`config.mk`:
```
export PLATFORM = ihp-sg13g2
export DESIGN_NAME = mux4_rr_arbiter_flat
export DESIGN_NICKNAME = d
export VERILOG_FILES = /design/src/rtl/mux4_rr_arbiter_if.sv /design/src/rtl/mux4_rr_arbiter.sv /design/src/flat_wrapper.sv
export SDC_FILE = /design/constraint.sdc
export NUM_CORES = 1
export LEC_CHECK = 0
export BUFFER_PORTS_ARGS = -buffer_cell sg13g2_buf_2
export CELL_PAD_IN_SITES_DETAIL_PLACEMENT = 1
export CELL_PAD_IN_SITES_GLOBAL_PLACEMENT = 1
export CORE_AREA = 18 18 81 84
export DETAILED_ROUTE_END_ITERATION = 10
export DIE_AREA = 0 0 99 102
export PLACE_DENSITY = 0.58
export SYNTH_ARGS = -nofsm -noshare
export SYNTH_HDL_FRONTEND = slang
export SYNTH_SLANG_ARGS = --single-unit
export TNS_END_PERCENT = 1
```
`constraint.sdc`:
```
create_clock -name Clk -period 1.45 [get_ports Clk]
set_clock_uncertainty 0.2 [all_clocks]
set_input_delay 0.29 -clock Clk [delete_from_list [all_inputs] [get_ports Clk]]
set_output_delay 0.29 -clock Clk [all_outputs]
set_load 0.02 [all_outputs]
```
`src/rtl/mux4_rr_arbiter_if.sv`:
```
// mux4_rr_arbiter_if
//   Bundles the request/grant handshake and mux-select signals that pass
//   between the four requesters and the round-robin arbiter.
//
//   Req     [3:0] : request lines, bit i is requester i (mux input In[i])
//   Gnt     [3:0] : registered grant, one-hot or zero
//   S       [1:0] : registered mux select, index of current or last owner
//   Busy          : high while the arbiter is in its GRANT state
//   Expired       : one-cycle pulse when a grant is revoked by timeout
//
//   Modports:
//     master : requester side (drives Req, observes the arbiter outputs)
//     slave  : arbiter side   (observes Req, drives the arbiter outputs)
interface mux4_rr_arbiter_if;
  logic [3:0] Req;
  logic [3:0] Gnt;
  logic [1:0] S;
  logic       Busy;
  logic       Expired;

  modport master (
    output Req,
    input  Gnt,
    input  S,
    input  Busy,
    input  Expired
  );

  modport slave (
    input  Req,
    output Gnt,
    output S,
    output Busy,
    output Expired
  );
endinterface

```
`src/rtl/mux4_rr_arbiter.sv`:
```
// mux4_rr_arbiter
//   Round-robin arbiter that shares one mux4to1 datapath among four
//   requesters. One requester is granted at a time; the mux select S follows
//   the granted index and holds the last owner's index while idle so the mux
//   path does not toggle. An owner keeps the grant until it drops its
//   request; there is no preemption.
//
//   Optional feature macro: MUX_ARB_TIMEOUT_EN
//     defined   : an 8-bit hold counter revokes any grant after MAX_HOLD
//                 cycles and pulses Expired for one cycle on revocation.
//     undefined : grants are unbounded, Expired is tied to 0, MAX_HOLD unused.
//
//   Parameters:
//     MAX_HOLD : maximum grant length in cycles with the timeout (2..255)
//
//   Ports:
//     Clk   : clock, rising edge
//     Reset : synchronous active-high reset
//     bus   : mux4_rr_arbiter_if.slave (Req in; Gnt, S, Busy, Expired out)
module mux4_rr_arbiter #(
  parameter int MAX_HOLD = 8
) (
  input  logic                  Clk,
  input  logic                  Reset,
  mux4_rr_arbiter_if.slave      bus
);

  if (MAX_HOLD < 2 || MAX_HOLD > 255) begin : g_bad_max_hold
    $error("mux4_rr_arbiter: MAX_HOLD must lie in 2..255");
  end

  typedef enum logic {
    IDLE  = 1'b0,
    GRANT = 1'b1
  } state_t;

  state_t     r_state;
  logic [1:0] r_ptr;
  logic [1:0] r_owner;
  logic [1:0] r_s;
  logic [3:0] r_gnt;
  logic       r_busy;

  logic       w_any;
  logic [1:0] w_pick;
  logic       w_own_req;

  // First set request bit searching ptr, ptr+1, ptr+2, ptr+3 (mod 4).
  // The loop walks from the farthest offset down so the nearest one wins.
  function automatic logic [1:0] rr_pick(input logic [3:0] req,
                                         input logic [1:0] ptr);
    logic [1:0] idx;
    rr_pick = ptr;
    for (int k = 3; k >= 0; k--) begin
      idx = ptr + 2'(k);
      if (req[idx]) rr_pick = idx;
    end
  endfunction

  assign w_any     = |bus.Req;
  assign w_pick    = rr_pick(bus.Req, r_ptr);
  assign w_own_req = bus.Req[r_owner];

`ifdef MUX_ARB_TIMEOUT_EN
  localparam logic [7:0] HOLD_LAST = 8'(MAX_HOLD - 1);

  logic [7:0] r_cnt;
  logic       r_expired;

  always_ff @(posedge Clk) begin
    if (Reset) begin
      r_state   <= IDLE;
      r_ptr     <= 2'd0;
      r_owner   <= 2'd0;
      r_s       <= 2'd0;
      r_gnt     <= 4'b0000;
      r_busy    <= 1'b0;
      r_cnt     <= 8'd0;
      r_expired <= 1'b0;
    end else begin
      r_expired <= 1'b0;
      case (r_state)
        IDLE: begin
          if (w_any) begin
            r_owner <= w_pick;
            r_gnt   <= 4'b0001 << w_pick;
            r_s     <= w_pick;
            r_ptr   <= w_pick + 2'd1;
            r_cnt   <= 8'd0;
            r_busy  <= 1'b1;
            r_state <= GRANT;
          end
        end
        GRANT: begin
          // A release on the same edge as the limit wins: no Expired pulse.
          if (!w_own_req) begin
            r_gnt   <= 4'b0000;
            r_busy  <= 1'b0;
            r_state <= IDLE;
          end else if (r_cnt == HOLD_LAST) begin
            r_gnt     <= 4'b0000;
            r_busy    <= 1'b0;
            r_expired <= 1'b1;
            r_state   <= IDLE;
          end else begin
            r_cnt <= r_cnt + 8'd1;
          end
        end
        default: r_state <= IDLE;
      endcase
    end
  end

  assign bus.Expired = r_expired;
`else
  always_ff @(posedge Clk) begin
    if (Reset) begin
      r_state <= IDLE;
      r_ptr   <= 2'd0;
      r_owner <= 2'd0;
      r_s     <= 2'd0;
      r_gnt   <= 4'b0000;
      r_busy  <= 1'b0;
    end else begin
      case (r_state)
        IDLE: begin
          if (w_any) begin
            r_owner <= w_pick;
            r_gnt   <= 4'b0001 << w_pick;
            r_s     <= w_pick;
            r_ptr   <= w_pick + 2'd1;
            r_busy  <= 1'b1;
            r_state <= GRANT;
          end
        end
        GRANT: begin
          if (!w_own_req) begin
            r_gnt   <= 4'b0000;
            r_busy  <= 1'b0;
            r_state <= IDLE;
          end
        end
        default: r_state <= IDLE;
      endcase
    end
  end

  assign bus.Expired = 1'b0;
`endif

  assign bus.Gnt  = r_gnt;
  assign bus.S    = r_s;
  assign bus.Busy = r_busy;

endmodule

```
`src/flat_wrapper.sv`:
```
// flat-port wrapper written by rule: the top's interface ports become plain ports
module mux4_rr_arbiter_flat 
#(
  parameter int MAX_HOLD = 8
)
  (Clk, Reset, bus_Req, bus_Gnt, bus_S, bus_Busy, bus_Expired);
  mux4_rr_arbiter_if bus_i ();
  input  logic Clk;
  input  logic Reset;
  input wire logic [$bits(bus_i.Req)-1:0] bus_Req;
  output wire logic [$bits(bus_i.Gnt)-1:0] bus_Gnt;
  output wire logic [$bits(bus_i.S)-1:0] bus_S;
  output wire logic [$bits(bus_i.Busy)-1:0] bus_Busy;
  output wire logic [$bits(bus_i.Expired)-1:0] bus_Expired;
  assign bus_i.Req = bus_Req;
  assign bus_Gnt = bus_i.Gnt;
  assign bus_S = bus_i.S;
  assign bus_Busy = bus_i.Busy;
  assign bus_Expired = bus_i.Expired;
  mux4_rr_arbiter #(.MAX_HOLD(MAX_HOLD)) u_core (.Clk(Clk), .Reset(Reset), .bus(bus_i));
endmodule
```
==> reports/qor.yml, run 1 <==
final_nets: 97
io_buffers: 12
synth_area_leaders: "dfrbpq_1 47%, a21oi_1 7.8%, nand2_1 6.2%"
instances_no_fill: 89
numClockSinks: 10
leakagePower_nw: 166
drv_fanout: 0
avgSynthCellArea_um2: 15.9
yosysTopAreaCellShare_pct: 46.7
row_count: 17
finalCritPeriodShare_pct: 85.8
wirelength_mm: 1.86
die_h_um: 102
final_max_slew_viol_count: 0
dpl.cell_count: 86
crit_path_end_kind: "flip-flop"
slew-limit-headroom_pct: 87.8
finalHoldViolCount: 0
fillCellCount: 317
cp_max_fo: 6
firstDrtPassIters: 4
drc: 0
final_util_pct: 31.0
path_clk_slew_ns: 0.06
power_density_nw_per_um2: 523
cts-resized-gates: 0
peakVddDrop_mv: 4.50
cp-start-kind: "flip-flop"
max_freq_mhz: 804
grt_pass1_vias: 506
status: "finished clean"
clk_latency_ns: 0.16
viasPerCell: 5.37
crit_arrival_ns: 1.08
ys_ff_latch: 10
setup_viol: 0
antenna_left: 0
grt_pass1_wl_mm: 3.08
cts_max_path_buffers: 2
cts_htree_levels: 1
drv_cap: 0
antenna_found_initial: 0
wl_per_cell_um: 20.9
cts-root-buf: "buf_2"
tap_cells: 0
core_um2: 4010
cts_setup_buffers: 0
pre_cts_slack_ns: 0.0812
synthFlopType: "dfrbpq_1"
worst_pin_slew_ns: 0.305
syn_inst: 66
required_ns: 1.29
tns_ns: 0
fin_ws_ns: 0.207
dp_hpwl_mm: 1.55
dieArea_um2: 10100
diodes: 0
crit_type: "reg2reg"
gp_congestion: 0.440
syn_area_um2: 1050
ys_types: 23
drt_iter0_drc: 25
cts_tree: "done"
cts_buffers: 3
seq_area_frac_synth_pct: 46.7
syn_to_final_growth_pct: 18.7
track_usage_pct: 2.84
start_util_pct: 26.2
synth-warning-count: 1
die_w_um: 99
gr-total-overflow: 0
drive_gt1_share_pct: 23.6
pin_count: 14
rsz0062_at_grt: "no"
cts-hold-fix-buffers: 0
period_needed_ns: 1.24
hold_class: "in2reg"
num_vias: 478
yosys.area.top_type: "dfrbpq_1"
grt_max_degree: 8
-- cells in the mapped netlist, drive strengths merged (2+ instances only) --
| library cell | count |
|---|---|
| nand2b | 6 |
| nand3b | 4 |
| and2 | 3 |
| dfrbpq | 10 |
| a21oi | 10 |
| nor2 | 2 |
| nand2 | 9 |
| buf | 2 |
| o21ai | 6 |
| or2 | 2 |
| nand3 | 2 |
| inv | 2 |
-- cell type report --
class	count	area (um2)	area share [%]
timing repair buffer	13	118	9.48
clock buffer	3	27.2	2.19
inverter	2	10.9	0.875
sequential	10	490	39.4
multi-input combinational	50	519	41.7
tie	11	79.8	6.41
-- critical path: stages, from the launching register on --
cell      delay (ns)
dfrbpq_1        0.25
or3_1           0.12
o21ai_1         0.05
o21ai_1         0.27
nand3_1         0.14
a21oi_1         0.09
-- kinds of logic (layout without fill, tap and decap cells) --
logic type             Yosys count  in the layout  synth area share, %
AND/OR/NAND/NOR                 31             31                 28.9
AO/OA/AOI/OAI                   17             17                 15.6
flip-flops                      10             10                 46.7
buffers and inverters            4             18                 2.42
other                            2             11                 1.38
XOR/XNOR                         1              1                 1.38
multiplexers                     1              1                 3.63
-- worst paths after layout --
check / startpoint / endpoint / slack, ns / cells after the start
worst max-delay path: u_core.r_ptr[1] / u_core.bus.Gnt[2] / 0.21 / 5
worst min-delay path: Reset / u_core.r_owner[0] / 0.09 / 2
worst max register to register: u_core.r_ptr[1] / u_core.bus.Gnt[2] / 0.21 / 5
worst min register to register: u_core.bus.Gnt[0] / u_core.bus.Gnt[0] / 0.10 / 2
-- sequential cells by signal, summed over array words and instances, names as in the netlist --
register	cells
u_core.r_owner	2
u_core.r_state	1
u_core.r_ptr	2
u_core.bus.Busy	1
u_core.bus.Gnt	4
-- placed cells by master, fill, tap and decap left out --
cell type,instances
nand2b_2,1
nor4_2,1
a21oi_1,9
or2_2,1
nor2_1,2
or2_1,1
tiehi,10
buf_2,16
tielo,1
nand3b_1,4
o21ai_1,6
mux4_1,1
nand2_1,9
xnor2_1,1
inv_1,2
nand3_1,2
nor2b_2,1
a21oi_2,1
dfrbpq_1,10
nand2b_1,5
or3_1,1
a21o_1,1
and2_1,3
-- stage by stage --
step           hold slack (ns)  total power (W)  instance area [um2]
2_1_floorplan            0.125         0.000517                 1110
3_3_place_gp            0.0924         0.000561                 1220
3_5_place_dp            0.0867         0.000562                 1220
4_1_cts                 0.0861         0.000660                 1240
5_1_grt                 0.0846         0.000686                 1240
6_report                0.0877         0.000651                 1240
-- layer usage --
layer	routed length [um]	track usage, %	part of all wire (%)
Metal5	0	0	0
Metal4	3	0	0.16
Metal2	1070	7.57	58
Metal3	785	4.12	42
-- power breakdown --
part / total [W] / switching (W) / internal (W)
sequential: 0.000425 / 0.0000160 / 0.000409
combinational: 0.000129 / 0.0000701 / 0.0000584
clock: 0.0000977 / 0.0000564 / 0.0000412
total: 0.000651 / 0.000143 / 0.000509
No activity file was read; power rests on OpenSTA's default activity.
==> inputs of run 2 (changes only) <==
CTS_CLUSTER_SIZE = 8   (was default)
MAX_ROUTING_LAYER = Metal4   (was default)
==> run 2 against run 1 <==
  * Sequential power is essentially flat
  * Clock-buffer cell count stayed put
  * Wire length shrank 0.27%
  * Sequential share of layout area did not move
  * Global-route usage rose by 1.1 points
  * Power hardly changed
  * Critical path type unchanged
  * First-iteration DRC count grew 8.0%
  * Critical path depth is the same
  * Via count stayed put
==> reports/qor.yml, run 2 (synthesized netlist as in run 1, its figures left out) <==
grt_pass1_wl_mm: 3.09
tns_ns: 0
hold_path_depth: 2
setup_viol: 0
crit_type: "reg2reg"
grt_max_degree: 8
cts_tree: "done"
num_vias: 478
cts-hold-fix-buffers: 0
cts_htree_levels: 1
rr_startpoint: "u_core.r_ptr[1]"
cts_setup_buffers: 0
pin_count: 14
hold_class: "in2reg"
wl_metal2_mm: 1.07
cts_max_path_buffers: 2
drc: 0
final_nets: 97
drv_fanout: 0
top_layer_used: "Metal4"
cts_buffers: 3
reg2reg_to: "u_core.bus.Gnt[2]"
clk_latency_ns: 0.16
numClockSinks: 10
path_clk_slew_ns: 0.06
wirelength_mm: 1.85
die_w_um: 99
grt_pass1_vias: 513
rsz0062_at_grt: "no"
required_ns: 1.29
slew-limit-headroom_pct: 87.8
tap_cells: 0
worst_pin_slew_ns: 0.305
dieArea_um2: 10100
row_count: 17
final_max_slew_viol_count: 0
wl_metal3_um: 781
start_util_pct: 26.2
reg2reg_depth: 5
finalCritPeriodShare_pct: 85.8
cp_slowest_cell: "o21ai_1"
startpoint: "u_core.r_ptr[1]"
gp_congestion: 0.541
syn_to_final_growth_pct: 18.7
power_density_nw_per_um2: 523
cp-endpoint: "u_core.bus.Gnt[2]"
cp_cell_sequence: "or3_1, o21ai_1, o21ai_1, nand3_1, a21oi_1"
io_buffers: 12
wl_per_cell_um: 20.8
crit_arrival_ns: 1.08
drive_gt1_share_pct: 23.6
firstDrtPassIters: 4
route.metal4.wl_um: 3
diodes: 0
final_common_cell: "buf_2"
crit_top_cell: "o21ai_1"
cts-resized-gates: 0
cts-root-buf: "buf_2"
fillCellCount: 317
leakagePower_nw: 166
dpl.cell_count: 86
slowest_delay_ns: 0.27
peakVddDrop_mv: 4.53
antenna_left: 0
cp-start-kind: "flip-flop"
instances_no_fill: 89
status: "finished clean"
drv_cap: 0
drt_iter0_drc: 27
track_usage_pct: 3.92
cp_max_fo: 6
finalHoldViolCount: 0
crit_path_end_kind: "flip-flop"
antenna_found_initial: 0
dp_hpwl_mm: 1.55
gr-total-overflow: 0
period_needed_ns: 1.24
layout_common_cells: "16 x buf_2, 10 x dfrbpq_1, 10 x tiehi, 9 x a21oi_1, 9 x nand2_1"
reg2reg_slack_ns: 0.21
die_h_um: 102
max_freq_mhz: 804
largest_register_ffs: 4
core_um2: 4010
viasPerCell: 5.37
==> run 2: cell counts in the layout (fill, tap and decap cells not counted) <==
No cell type changed its count.
==> run 2: layout make-up <==
class	instances	area (um2)	area share (%)
inverter	2	10.9	0.875
tie	11	79.8	6.41
clock buffer	3	27.2	2.19
sequential	10	490	39.4
timing repair buffer	13	118	9.48
multi-input combinational	50	519	41.7
==> run 2: how the worst min path moves through the flow <==
stage,end,slack [ns],start
after CTS,u_core.r_owner[0],0.09,Reset
after floorplan,u_core.bus.Gnt[0],0.13,u_core.bus.Gnt[0]
after detailed placement,u_core.bus.Gnt[0],0.09,u_core.bus.Gnt[0]
final,u_core.r_owner[0],0.09,Reset
after global routing,u_core.r_owner[0],0.08,Reset
after global placement,u_core.bus.Gnt[1],0.09,u_core.bus.Gnt[1]
==> run 2: metrics by stage <==
stage          power (W)  utilization, %  cell area [um2]  hold slack [ns]  setup slack, ns
2_1_floorplan   0.000517               -             1110            0.125            0.328
3_3_place_gp    0.000561            30.4             1220           0.0924           0.0880
3_5_place_dp    0.000562            30.4             1220           0.0867           0.0812
4_1_cts         0.000660            31.0             1240           0.0861            0.185
5_1_grt         0.000686            31.0             1240           0.0846           0.0760
6_report        0.000651            31.0             1240           0.0869            0.206
==> run 2: where the power goes <==
group,switching (W),total (W),internal (W)
Combinational,0.0000699,0.000128,0.0000584
Sequential,0.0000160,0.000425,0.000409
Clock,0.0000568,0.0000982,0.0000412
Total,0.000143,0.000651,0.000509
==> run 2: metal layers <==
| metal | vias to the layer above | track usage, % |
|---|---|---|
| Metal1 | 267 | - |
| Metal2 | 209 | 7.57 |
| Metal3 | 2 | 4.12 |
| Metal4 | 0 | 0 |
| Metal5 | - | - |
==> run 2: worst max-delay path: cells and delay by family, from the launching register on <==
family	cells	cell delay [ns]
AO/OA/AOI/OAI	3	0.41
AND/OR/NAND/NOR	2	0.26
flip-flops	1	0.25
